===== src/rtl/adder_2_serial_seq_if.sv =====
// Request/response bus for adder_2_serial_seq: start/operands in, busy/done/result out.
interface adder_2_serial_seq_if #(
  parameter int WIDTH = 8
) ();
  logic             start;
  logic [WIDTH-1:0] A_in;
  logic [WIDTH-1:0] B_in;
  logic             Cin_in;
  logic             busy;
  logic             done;
  logic [WIDTH-1:0] Sum;
  logic             Cout_out;
  logic             err;

  modport master (
    output start, A_in, B_in, Cin_in,
    input  busy, done, Sum, Cout_out, err
  );

  modport slave (
    input  start, A_in, B_in, Cin_in,
    output busy, done, Sum, Cout_out, err
  );
endinterface


===== src/rtl/adder_2_serial_seq.sv =====
// Digit-serial sequencer feeding a combinational 2-bit adder stage, LSB slice first.
// Optional ADDER_XCHECK_EN compares the adder's core outputs against its ripple outputs.
module adder_2_serial_seq #(
  parameter int WIDTH = 8
) (
  input  logic                   CLK,
  input  logic                   RST,
  adder_2_serial_seq_if.slave    bus,
  output logic                   A0,
  output logic                   A1,
  output logic                   B0,
  output logic                   B1,
  output logic                   Cin,
  input  logic                   S0,
  input  logic                   S1,
  input  logic                   Cout,
  input  logic [1:0]             Core_Sum,
  input  logic                   Core_Cout
);
  localparam int NS = WIDTH / 2;
  localparam int CW = (NS > 1) ? $clog2(NS) : 1;

  typedef enum logic [1:0] {S_IDLE, S_RUN, S_DONE} state_t;

  state_t           r_state, w_next;
  logic [WIDTH-1:0] r_a_sh, r_b_sh, r_r_sh;
  logic             r_cr;
  logic [CW-1:0]    r_cnt;
  logic [WIDTH-1:0] r_sum;
  logic             r_cout;
  logic             w_run, w_last;
  logic [WIDTH-1:0] w_sh_next;

  // Result word with the current slice entering at the top.
  generate
    if (WIDTH == 2) begin : g_w2
      assign w_sh_next = {S1, S0};
    end else begin : g_wn
      assign w_sh_next = {S1, S0, r_r_sh[WIDTH-1:2]};
    end
  endgenerate

  assign w_run  = (r_state == S_RUN);
  assign w_last = (r_cnt == CW'(NS - 1));

  always_comb begin
    w_next = r_state;
    case (r_state)
      S_IDLE:  if (bus.start) w_next = S_RUN;
      S_RUN:   if (w_last)    w_next = S_DONE;
      S_DONE:  w_next = S_IDLE;
      default: w_next = S_IDLE;
    endcase
  end

  always_comb begin
    A0  = 1'b0;
    A1  = 1'b0;
    B0  = 1'b0;
    B1  = 1'b0;
    Cin = 1'b0;
    if (w_run) begin
      A0  = r_a_sh[0];
      A1  = r_a_sh[1];
      B0  = r_b_sh[0];
      B1  = r_b_sh[1];
      Cin = r_cr;
    end
  end

  always_ff @(posedge CLK) begin
    if (RST) begin
      r_state <= S_IDLE;
      r_a_sh  <= '0;
      r_b_sh  <= '0;
      r_r_sh  <= '0;
      r_cr    <= 1'b0;
      r_cnt   <= '0;
      r_sum   <= '0;
      r_cout  <= 1'b0;
    end else begin
      r_state <= w_next;
      case (r_state)
        S_IDLE: if (bus.start) begin
          r_a_sh <= bus.A_in;
          r_b_sh <= bus.B_in;
          r_cr   <= bus.Cin_in;
          r_cnt  <= '0;
        end
        S_RUN: begin
          r_a_sh <= r_a_sh >> 2;
          r_b_sh <= r_b_sh >> 2;
          r_r_sh <= w_sh_next;
          r_cr   <= Cout;
          r_cnt  <= r_cnt + 1'b1;
          if (w_last) begin
            r_sum  <= w_sh_next;
            r_cout <= Cout;
          end
        end
        default: ;
      endcase
    end
  end

`ifdef ADDER_XCHECK_EN
  logic r_err;

  // Sticky until reset or the next accepted start; never touches the result path.
  always_ff @(posedge CLK) begin
    if (RST) begin
      r_err <= 1'b0;
    end else if (r_state == S_IDLE && bus.start) begin
      r_err <= 1'b0;
    end else if (w_run && ({Core_Cout, Core_Sum} != {Cout, S1, S0})) begin
      r_err <= 1'b1;
    end
  end

  assign bus.err = r_err;
`else
  logic w_unused_core;
  assign w_unused_core = ^{Core_Sum, Core_Cout};
  assign bus.err       = 1'b0;
`endif

  assign bus.busy     = w_run;
  assign bus.done     = (r_state == S_DONE);
  assign bus.Sum      = r_sum;
  assign bus.Cout_out = r_cout;
endmodule

===== src/flat_wrapper.sv =====
// flat-port wrapper written by rule: the top's interface ports become plain ports
module adder_2_serial_seq_flat 
#(
  parameter int WIDTH = 8
)
  (CLK, RST, A0, A1, B0, B1, Cin, S0, S1, Cout, Core_Sum, Core_Cout, bus_start, bus_A_in, bus_B_in, bus_Cin_in, bus_busy, bus_done, bus_Sum, bus_Cout_out, bus_err);
  adder_2_serial_seq_if #(.WIDTH(WIDTH)) bus_i ();
  input  logic CLK;
  input  logic RST;
  output logic A0;
  output logic A1;
  output logic B0;
  output logic B1;
  output logic Cin;
  input  logic S0;
  input  logic S1;
  input  logic Cout;
  input  logic [1:0] Core_Sum;
  input  logic Core_Cout;
  input wire logic [$bits(bus_i.start)-1:0] bus_start;
  input wire logic [$bits(bus_i.A_in)-1:0] bus_A_in;
  input wire logic [$bits(bus_i.B_in)-1:0] bus_B_in;
  input wire logic [$bits(bus_i.Cin_in)-1:0] bus_Cin_in;
  output wire logic [$bits(bus_i.busy)-1:0] bus_busy;
  output wire logic [$bits(bus_i.done)-1:0] bus_done;
  output wire logic [$bits(bus_i.Sum)-1:0] bus_Sum;
  output wire logic [$bits(bus_i.Cout_out)-1:0] bus_Cout_out;
  output wire logic [$bits(bus_i.err)-1:0] bus_err;
  assign bus_i.start = bus_start;
  assign bus_i.A_in = bus_A_in;
  assign bus_i.B_in = bus_B_in;
  assign bus_i.Cin_in = bus_Cin_in;
  assign bus_busy = bus_i.busy;
  assign bus_done = bus_i.done;
  assign bus_Sum = bus_i.Sum;
  assign bus_Cout_out = bus_i.Cout_out;
  assign bus_err = bus_i.err;
  adder_2_serial_seq #(.WIDTH(WIDTH)) u_core (.CLK(CLK), .RST(RST), .bus(bus_i), .A0(A0), .A1(A1), .B0(B0), .B1(B1), .Cin(Cin), .S0(S0), .S1(S1), .Cout(Cout), .Core_Sum(Core_Sum), .Core_Cout(Core_Cout));
endmodule

===== config.mk =====
export PLATFORM = ihp-sg13g2
export DESIGN_NAME = adder_2_serial_seq_flat
export DESIGN_NICKNAME = d
export VERILOG_FILES = /design/src/rtl/adder_2_serial_seq_if.sv /design/src/rtl/adder_2_serial_seq.sv /design/src/flat_wrapper.sv
export SDC_FILE = /design/constraint.sdc
export NUM_CORES = 1
export LEC_CHECK = 0
export ABC_AREA = 1
export ABC_CLOCK_PERIOD_IN_PS = 3000
export BUFFER_PORTS_ARGS = -buffer_cell sg13g2_buf_2
export CAP_MARGIN = 20
export CORE_MARGIN = 24
export CORE_UTILIZATION = 58
export CTS_CLUSTER_DIAMETER = 120
export CTS_CLUSTER_SIZE = 5
export DETAILED_ROUTE_END_ITERATION = 12
export PLACE_DENSITY = 0.9
export SLEW_MARGIN = 30
export SYNTH_ARGS = -nofsm -noshare
export SYNTH_HDL_FRONTEND = slang
export SYNTH_SLANG_ARGS = --single-unit

===== constraint.sdc =====
create_clock -name CLK -period 3 [get_ports CLK]
set_clock_uncertainty 0.15 [all_clocks]
set_input_delay 0.6 -clock CLK [delete_from_list [all_inputs] [get_ports CLK]]
set_output_delay 0.6 -clock CLK [all_outputs]
set_load 0.01 [all_outputs]

==> results of run 1 <==
-- placed cells by master (no fill, tap or decap), types with 2 or more instances in the layout --
cell	synthesis	layout
nand2_1	82	82
buf_2	4	38
nor2_1	36	36
dfrbpq_1	36	36
tiehi	1	36
inv_1	14	18
buf_1	8	16
nand3_1	13	13
a21oi_1	11	11
buf_4	1	9
o21ai_1	8	8
nand2b_1	8	8
nor2b_1	2	2
-- worst max-delay path: cells and delay by family (launching register included) --
family	cells	cell delay (ns)
simple gates	1	0.25
flops	1	0.24
buf+inv	3	0.43
-- routing by layer --
metal,track usage,up-vias
Metal1,-,873
Metal2,0.1465,632
Metal3,0.07645,17
Metal4,0.004513,0
Metal5,0,-
-- cell type report --
| type | instances | area (um2) | share of cell area |
|---|---|---|---|
| Clock inverter | 4 | 21.77 | 0.005425 |
| Inverter | 15 | 83.46 | 0.02080 |
| Tie cell | 37 | 268.5 | 0.06691 |
| Multi-Input combinational cell | 164 | 1285 | 0.3201 |
| Sequential cell | 36 | 1764 | 0.4394 |
| Clock buffer | 9 | 130.6 | 0.03255 |
| Timing Repair Buffer | 54 | 460.9 | 0.1148 |
-- flip-flops by register name, summed over array words and instances, names as in the netlist --
name                 count
u_core.bus.Sum           8
u_core.r_a_sh            8
u_core.r_b_sh            8
u_core.r_r_sh            6
u_core.r_cnt             2
u_core.r_state           2
u_core.bus.Cout_out      1
u_core.r_cr              1
-- logic make-up (layout without fill, tap and decap cells) --
| logic type | Yosys count | after routing | share of synthesized area |
|---|---|---|---|
| AND/OR/NAND/NOR | 145 | 145 | 0.3392 |
| flip-flops | 36 | 36 | 0.5379 |
| other | 2 | 37 | 0.004427 |
| buffers and inverters | 29 | 82 | 0.06586 |
| AO/OA/AOI/OAI | 19 | 19 | 0.05257 |
-- how the worst min path moves through the flow --
| stage | from | to | slack (ns) |
|---|---|---|---|
| after floorplan | u_core.r_r_sh[4]$_SDFFE_PP0P_ | u_core.bus.Sum[2]$_SDFFE_PP0P_ | 0.12 |
| after global placement | u_core.bus.Sum[4]$_SDFFE_PP0P_ | u_core.bus.Sum[4]$_SDFFE_PP0P_ | 0.13 |
| after detailed placement | u_core.bus.Sum[0]$_SDFFE_PP0P_ | u_core.bus.Sum[0]$_SDFFE_PP0P_ | 0.13 |
| after CTS | u_core.bus.Sum[0]$_SDFFE_PP0P_ | u_core.bus.Sum[0]$_SDFFE_PP0P_ | 0.14 |
| after global routing | u_core.bus.Sum[0]$_SDFFE_PP0P_ | u_core.bus.Sum[0]$_SDFFE_PP0P_ | 0.16 |
| final | u_core.bus.Sum[0]$_SDFFE_PP0P_ | u_core.bus.Sum[0]$_SDFFE_PP0P_ | 0.14 |
-- power by group --
| part | internal (mW) | switching (mW) |
|---|---|---|
| registers | 0.682 | 0.00824 |
| logic | 0.0351 | 0.0532 |
| clock network | 0.114 | 0.107 |
| total | 0.831 | 0.169 |
-- per-stage QoR --
stage               utilization  total power, mW
floorplan                     -           0.7600
global placement         0.7179           0.7802
detailed placement       0.7179           0.7844
CTS                      0.7463            1.006
global route             0.7463            1.040
finish                   0.7463           0.9996
==> flow_summary.toml, run 1 <==
[synth]
synth_commonest_cells = "82 x nand2_1, 36 x dfrbpq_1, 36 x nor2_1"
synth_area_leaders = "dfrbpq_1 54%, nand2_1 18%, nor2_1 8.0%"
yosys_warnings = 1
yosysSeqAreaShare = 0.5379
yosysUniqueCellTypes = 20
syn_area_um2 = 3279
synth_most_common_cell = "nand2_1"
avgSynthCellArea_um2 = 14.19
postSynthCellCount = 231
yosys.area.top_type = "dfrbpq_1"
synth_ff_type = "dfrbpq_1"
ys_ff_latch = 36
yosysTopAreaCellShare = 0.5379

[clocking]
clock_path_buffers = 2
cts_setup_buffers = 0
clk_latency_ns = 0.22
path_clk_slew_ns = 0.04
ctsHtreeMaxLevel = 3
cts_resized = 0
cts_root_buffer = "buf_4"
postCtsHoldBufs = 0
cts_buffers = 9
cts_tree = "built"
clock-sinks = 36

[critical_path]
cp_max_fo = 8
cp-startpoint = "u_core.r_state[0]$_SDFFE_PP0P_"
worstReg2RegStart = "u_core.r_state[0]$_SDFFE_PP0P_"
crit_path_top_delay_cell = "nor2_1"
slowest_delay_ns = 0.25
end_kind = "primary output"
cp-start-kind = "register"
path_class = "reg2out"
crit_chain = "buf_1 -> inv_1 -> nor2_1 -> buf_2"
cp.arrival_ns = 1.14
r2r_slack_ns = 1.43
cp_data_required_time_ns = 2.25
r2r-end = "u_core.bus.Sum[4]$_SDFFE_PP0P_"
reg2reg_depth = 8
worstSetupEndpoint = "bus_busy"

[cells_and_area]
fin_cells = 319
num-nets-final = 343
finalInstanceArea_um2 = 4013
final_layout_size_suffix_gt1_frac = 0.1599
num-fill-cells = 258
num_antenna_cells = 0
syn2layout_area_growth_pct = 22.41

[floorplanning]
dieArea_um2 = 15170
n_tap_cell = 0
core_um2 = 5378
die_h_um = 123.2
rows = 19
io_pins = 43
dieWidth_um = 123.2
initial_core_util = 0.6096

[hold_path]
hold_depth = 2
hold_path_class = "reg2reg"

[global_route]
antenna_found_initial = 0
grt_start_max_net_pins = 9
grt_usage = 0.05459
grt_pass1_wl_mm = 9.324
grt_pass1_vias = 1520
gr-total-overflow = 0

[timing]
setup_ws_ns = 1.111
drv_slew = 0
fin_crit_ns = 1.889
hold_viol = 0
setup_viol = 0
worst_pin_slew_ns = 0.3209
drv_fanout = 0
fin_hold_ws_ns = 0.1392
finalSetupTns_ns = 0
timing.slew.headroom = 0.8720
fmax_ghz = 0.5294
fin_crit_sh = 0.6297
rsz0062_at_grt = "no"

[route]
drc = 0
dr.max_layer_used = "Metal4"
metal4_length_um = 120
viasPerCell = 4.771
dr.first_iter.drc_count = 90
wl_per_cell_um = 17.88
routed-via-count = 1522
first_pass_iters = 4
drt_wl_total_mm = 5.704
ant_nets = 0
wl_metal2_mm = 3.273
metal3WireLength_mm = 2.311

[power_and_ir_drop]
p_leak_nw = 103.3
p_per_area_nw_per_um2 = 249.1
ir_drop_mv = 1.607

[job]
max_cap_violations = 0

[placed_design]
place_ws_ns = 1.247
placed_area_um2 = 3861
dp_cells = 306
port_buffers = 38
routabilityCongestion = 0.5004
dp_hpwl_mm = 4.561

[status]
run_status = "complete, no violations"
(Power assumes the default switching activity.)
==> inputs of run 2 (changes only) <==
--- a/config.mk
+++ b/config.mk
@@ -6,15 +6,15 @@
 export NUM_CORES = 1
 export LEC_CHECK = 0
 export ABC_AREA = 1
-export ABC_CLOCK_PERIOD_IN_PS = 3000
+export ABC_CLOCK_PERIOD_IN_PS = 1700
 export BUFFER_PORTS_ARGS = -buffer_cell sg13g2_buf_2
 export CAP_MARGIN = 20
 export CORE_MARGIN = 24
-export CORE_UTILIZATION = 58
+export CORE_UTILIZATION = 49
 export CTS_CLUSTER_DIAMETER = 120
 export CTS_CLUSTER_SIZE = 5
 export DETAILED_ROUTE_END_ITERATION = 12
-export PLACE_DENSITY = 0.9
+export PLACE_DENSITY = 0.81
 export SLEW_MARGIN = 30
 export SYNTH_ARGS = -nofsm -noshare
 export SYNTH_HDL_FRONTEND = slang
==> constraint.sdc (replaced) <==
create_clock -name CLK -period 1.7 [get_ports CLK]
set_clock_uncertainty 0.15 [all_clocks]
set_input_delay 0.34 -clock CLK [delete_from_list [all_inputs] [get_ports CLK]]
set_output_delay 0.34 -clock CLK [all_outputs]
set_load 0.01 [all_outputs]
==> run 2 against run 1 <==
Largest power group unchanged. Utilization is 9.5 points lower. Die area rose by 11%. First-iteration DRC count grew 10%. Via count decreased by 1.6%. Clock power increased by 78%.
==> flow_summary.toml, run 2 (synthesized netlist as in run 1, its figures left out) <==
[global_route]
grt_usage = 0.04713
grt_pass1_wl_mm = 9.000
gr-total-overflow = 0
grt_pass1_vias = 1514
grt_start_max_net_pins = 9
antenna_found_initial = 0

[timing]
fin_crit_sh = 0.8473
drv_fanout = 0
rsz0062_at_grt = "no"
fmax_ghz = 0.6942
worst_pin_slew_ns = 0.4218
hold_viol = 0
drv_slew = 0
timing.slew.headroom = 0.8318
fin_crit_ns = 1.440
finalSetupTns_ns = 0
setup_viol = 0

[clocking]
cts_resized = 0
clock_path_buffers = 2
cts_buffers = 9
clock-sinks = 36
clk_latency_ns = 0.22
postCtsHoldBufs = 0
path_clk_slew_ns = 0.04
ctsHtreeMaxLevel = 3
cts_tree = "built"
cts_setup_buffers = 0
cts_root_buffer = "buf_4"

[cells_and_area]
syn2layout_area_growth_pct = 22.63
layout_commonest_cell = "nand2_1"
final_layout_size_suffix_gt1_frac = 0.1594
layout_common_cells = "82 x nand2_1, 38 x buf_2, 36 x nor2_1, 36 x dfrbpq_1, 36 x tiehi"
multi_input_area_um2 = 1285
num-fill-cells = 345
regArea_um2 = 1764
finalInstanceArea_um2 = 4021
num-nets-final = 344
num_antenna_cells = 0
fin_cells = 320

[critical_path]
end_kind = "primary output"
cp_max_fo = 8
worstSetupEndpoint = "B0"
crit_chain = "nand2_2 -> buf_1 -> nor2_1 -> buf_2"
path_class = "reg2out"
reg2reg_depth = 6
crit_path_top_delay_cell = "dfrbpq_1"
r2r_slack_ns = 0.41
worstReg2RegStart = "u_core.r_state[0]$_SDFFE_PP0P_"
cp_data_required_time_ns = 1.21
cp-start-kind = "register"
r2r-end = "u_core.r_a_sh[4]$_SDFFE_PP0P_"
cp-startpoint = "u_core.r_state[0]$_SDFFE_PP0P_"
slowest_delay_ns = 0.23
cp.arrival_ns = 0.95

[floorplanning]
initial_core_util = 0.5315
dieWidth_um = 129.8
core_um2 = 6169
n_tap_cell = 0
io_pins = 43
die_h_um = 129.8
rows = 20
dieArea_um2 = 16850

[power_and_ir_drop]
p_per_area_nw_per_um2 = 439.4
ir_drop_mv = 2.751
p_leak_nw = 146.9

[placed_design]
routabilityCongestion = 0.4836
dp_hpwl_mm = 4.540
placed_area_um2 = 3868
dp_cells = 307
port_buffers = 38

[route]
dr.first_iter.drc_count = 99
first_pass_iters = 4
wl_per_cell_um = 17.74
viasPerCell = 4.681
wl_metal2_mm = 3.112
drt_wl_total_mm = 5.678
drc = 0
metal3WireLength_mm = 2.520
metal4_length_um = 45
ant_nets = 0
routed-via-count = 1498

[job]
max_cap_violations = 0

[hold_path]
hold_path_class = "reg2reg"

[status]
run_status = "complete, no violations"
[run 2: changes by cell type in the layout (fill, tap and decap cells not counted), sizes merged]
cell,previous run,this run
buf,63,64
[run 2: critical path, delay by kind of cell (launching register included)]
| kind | cells | cell delay, ns |
|---|---|---|
| buffers and inverters | 2 | 0.28 |
| DFF | 1 | 0.23 |
| and+or+nand+nor | 2 | 0.23 |
[run 2: worst min-delay path by stage]
stage | start | endpoint | slack [ns] | cells after the start
floorplan | u_core.r_r_sh[4]$_SDFFE_PP0P_ | u_core.bus.Sum[2]$_SDFFE_PP0P_ | 0.12 | 2
global placement | u_core.bus.Cout_out$_SDFFE_PP0P_ | u_core.bus.Cout_out$_SDFFE_PP0P_ | 0.13 | 2
detailed placement | u_core.bus.Sum[2]$_SDFFE_PP0P_ | u_core.bus.Sum[2]$_SDFFE_PP0P_ | 0.13 | 2
CTS | Cout | u_core.bus.Cout_out$_SDFFE_PP0P_ | 0.14 | 3
global route | bus_A_in[7] | u_core.r_a_sh[7]$_SDFFE_PP0P_ | 0.13 | 3
finish | u_core.bus.Sum[2]$_SDFFE_PP0P_ | u_core.bus.Sum[2]$_SDFFE_PP0P_ | 0.14 | 2
[run 2: final cells by class]
| type | instances | share of cell area |
|---|---|---|
| Sequential cell | 36 | 0.4386 |
| Inverter | 15 | 0.02076 |
| Clock buffer | 9 | 0.03249 |
| Clock inverter | 4 | 0.005415 |
| Timing Repair Buffer | 55 | 0.1164 |
| Tie cell | 37 | 0.06679 |
| Multi-Input combinational cell | 164 | 0.3195 |
[run 2: metal layers]
layer	GRT usage	vias to the layer above	share of wire
Metal1	-	878	-
Metal2	0.1172	606	0.55
Metal3	0.07582	14	0.44
Metal4	0	0	0.0079
Metal5	0	-	0
[run 2: power breakdown]
group | internal [mW] | total (mW) | switching (mW)
registers | 1.20 | 1.22 | 0.0148
clock network | 0.201 | 0.393 | 0.192
logic | 0.0624 | 0.155 | 0.0928
[run 2: stage by stage]
stage               hold slack, ns  setup WS, ns  total power [mW]  utilization
floorplan                   0.1214        0.5816             1.341            -
global placement            0.1257        0.3910             1.381       0.6271
detailed placement          0.1297        0.3841             1.387       0.6271
CTS                         0.1362        0.2410             1.778       0.6518
global route                0.1333        0.1526             1.842       0.6518
finish                      0.1357        0.2596             1.767       0.6518
==> inputs of run 3 (changes only) <==
--- a/config.mk
+++ b/config.mk
@@ -6,15 +6,15 @@
 export NUM_CORES = 1
 export LEC_CHECK = 0
 export ABC_AREA = 1
-export ABC_CLOCK_PERIOD_IN_PS = 1700
+export ABC_CLOCK_PERIOD_IN_PS = 1450
 export BUFFER_PORTS_ARGS = -buffer_cell sg13g2_buf_2
 export CAP_MARGIN = 20
 export CORE_MARGIN = 24
-export CORE_UTILIZATION = 49
+export CORE_UTILIZATION = 54
 export CTS_CLUSTER_DIAMETER = 120
 export CTS_CLUSTER_SIZE = 5
 export DETAILED_ROUTE_END_ITERATION = 12
-export PLACE_DENSITY = 0.81
+export PLACE_DENSITY = 0.85
 export SLEW_MARGIN = 30
 export SYNTH_ARGS = -nofsm -noshare
 export SYNTH_HDL_FRONTEND = slang
==> constraint.sdc (replaced) <==
create_clock -name CLK -period 1.45 [get_ports CLK]
set_clock_uncertainty 0.15 [all_clocks]
set_input_delay 0.29 -clock CLK [delete_from_list [all_inputs] [get_ports CLK]]
set_output_delay 0.29 -clock CLK [all_outputs]
set_load 0.01 [all_outputs]
==> run 3 against run 2 <==
Via count is 0.40% higher. Combinational power is 22% higher. First-iteration DRC count decreased by 20%. Utilization up 7.5 points. Worst hold slack worse by 0.040 ns. Die area shrank 5.9%. Flip-flop and latch count did not move. Critical path depth up 1. Cell area is 0.95% higher. Highest routed layer unchanged.
==> flow_summary.toml, run 3 (synthesized netlist as in run 1, its figures left out) <==
[critical_path]
reg2reg_depth = 9
path_class = "reg2out"
r2r-end = "u_core.bus.Sum[0]$_SDFFE_PP0P_"
worstReg2RegStart = "u_core.r_state[1]$_SDFFE_PP0P_"
r2r_slack_ns = 0.22
cp-start-kind = "register"
cp.arrival_ns = 0.87
cp_data_required_time_ns = 1.01
cp-startpoint = "u_core.r_state[1]$_SDFFE_PP0P_"
end_kind = "primary output"
cp_max_fo = 8

[route]
ant_nets = 0
wl_per_cell_um = 18.01
viasPerCell = 4.656
dr.first_iter.drc_count = 79
routed-via-count = 1504
drc = 0
drt_wl_total_mm = 5.817
first_pass_iters = 4

[timing]
setup_viol = 0
fin_hold_ws_ns = 0.09545
fin_crit_ns = 1.314
rsz0062_at_grt = "no"
worst_pin_slew_ns = 0.3323
timing.slew.headroom = 0.8675
hold_viol = 0
finalSetupTns_ns = 0
fin_crit_sh = 0.9064
drv_slew = 0
drv_fanout = 0
fmax_ghz = 0.7609

[clocking]
clock_path_buffers = 2
cts_buffers = 9
postCtsHoldBufs = 0
path_clk_slew_ns = 0.04
clk_latency_ns = 0.22
cts_tree = "built"
cts_root_buffer = "buf_4"
ctsHtreeMaxLevel = 3
clock-sinks = 36

[power_and_ir_drop]
combPwrFrac = 0.091
power_frac_seq = 0.687
internal-power_mw = 1.725
p_clk_frac = 0.222
p_sw_frac = 0.1704
p_leak_nw = 111.9
ir_drop_mv = 4.079
p_sw_uw = 354.3
p_per_area_nw_per_um2 = 512.3

[placed_design]
placed_area_um2 = 3886
dp_hpwl_mm = 4.546
dp_cells = 308
routabilityCongestion = 0.5042
port_buffers = 38

[hold_path]
hp-start = "S0"
hold_depth = 3
hold_end = "u_core.bus.Sum[6]$_SDFFE_PP0P_"
hold_path_class = "in2reg"

[floorplanning]
rows = 19
core_um2 = 5585
io_pins = 43
initial_core_util = 0.5871
dieWidth_um = 125.9
n_tap_cell = 0
dieArea_um2 = 15860
die_h_um = 125.9

[cells_and_area]
regArea_um2 = 1764
layout_commonest_cell = "nand2_1"
finalInstanceArea_um2 = 4059
fin_util = 0.7268
num_antenna_cells = 0
syn2layout_area_growth_pct = 23.80
num-nets-final = 347
multi_input_area_um2 = 1285
num-fill-cells = 285
final_layout_size_suffix_gt1_frac = 0.1858
layout_common_cells = "82 x nand2_1, 47 x buf_2, 36 x nor2_1, 36 x dfrbpq_1, 36 x tiehi"
fin_cells = 323

[global_route]
gr-total-overflow = 0
grt_pass1_wl_mm = 9.597
antenna_found_initial = 0
grt_start_max_net_pins = 9
grt_pass1_vias = 1580
grt_usage = 0.05442

[status]
run_status = "complete, no violations"

[job]
max_cap_violations = 0
[run 3: worst max-delay path by stage]
stage / endpoint / slack, ns / depth (start not counted)
after floorplan: A0 / 0.38 / 5
after global placement: u_core.bus.Sum[0]$_SDFFE_PP0P_ / 0.26 / 7
after detailed placement: u_core.r_a_sh[1]$_SDFFE_PP0P_ / 0.21 / 7
after CTS: Cin / 0.02 / 5
after global routing: A1 / 0.02 / 5
final: Cin / 0.14 / 5
[run 3: critical path, cell delays in order, from the launching register on]
cell      delay [ns]
dfrbpq_1        0.20
inv_2           0.07
nand2_2         0.09
buf_2           0.13
nor2_1          0.07
buf_2           0.09
[run 3: layer usage]
layer	GRT usage	up-vias	wire (um)
Metal5	0	-	0
Metal4	0	0	110
Metal3	0.08679	23	2423
Metal2	0.1365	600	3284
Metal1	-	881	-
[run 3: power groups by stage]
stage | logic (mW) | registers, mW | clock network (mW)
global placement | 0.179 | 1.44 | 0
floorplan | 0.134 | 1.44 | 0
finish | 0.189 | 1.43 | 0.462
global route | 0.221 | 1.43 | 0.521
CTS | 0.187 | 1.43 | 0.477
detailed placement | 0.185 | 1.44 | 0
[run 3: repair_timing]
| item | 4_1_cts | 5_1_grt |
|---|---|---|
| setup buffers | 0 | 2 |
| endpoints found under the setup margin | 0 | 6 |
| resized for setup | 0 | 3 |
[run 3: stage by stage]
stage,setup WS [ns],power (mW)
after CTS,0.02155,2.091
after floorplan,0.3816,1.572
after global routing,0.01920,2.172
final,0.1357,2.079
after global placement,0.2554,1.620
after detailed placement,0.2055,1.628
[run 3: area by class of cell]
class,count,share of cell area
sequential,36,0.4345
clock buffer,9,0.03219
tie,37,0.06616
multi-input combinational,164,0.3165
clock inverter,4,0.005364
inverter,15,0.02056
timing repair buffer,58,0.1247
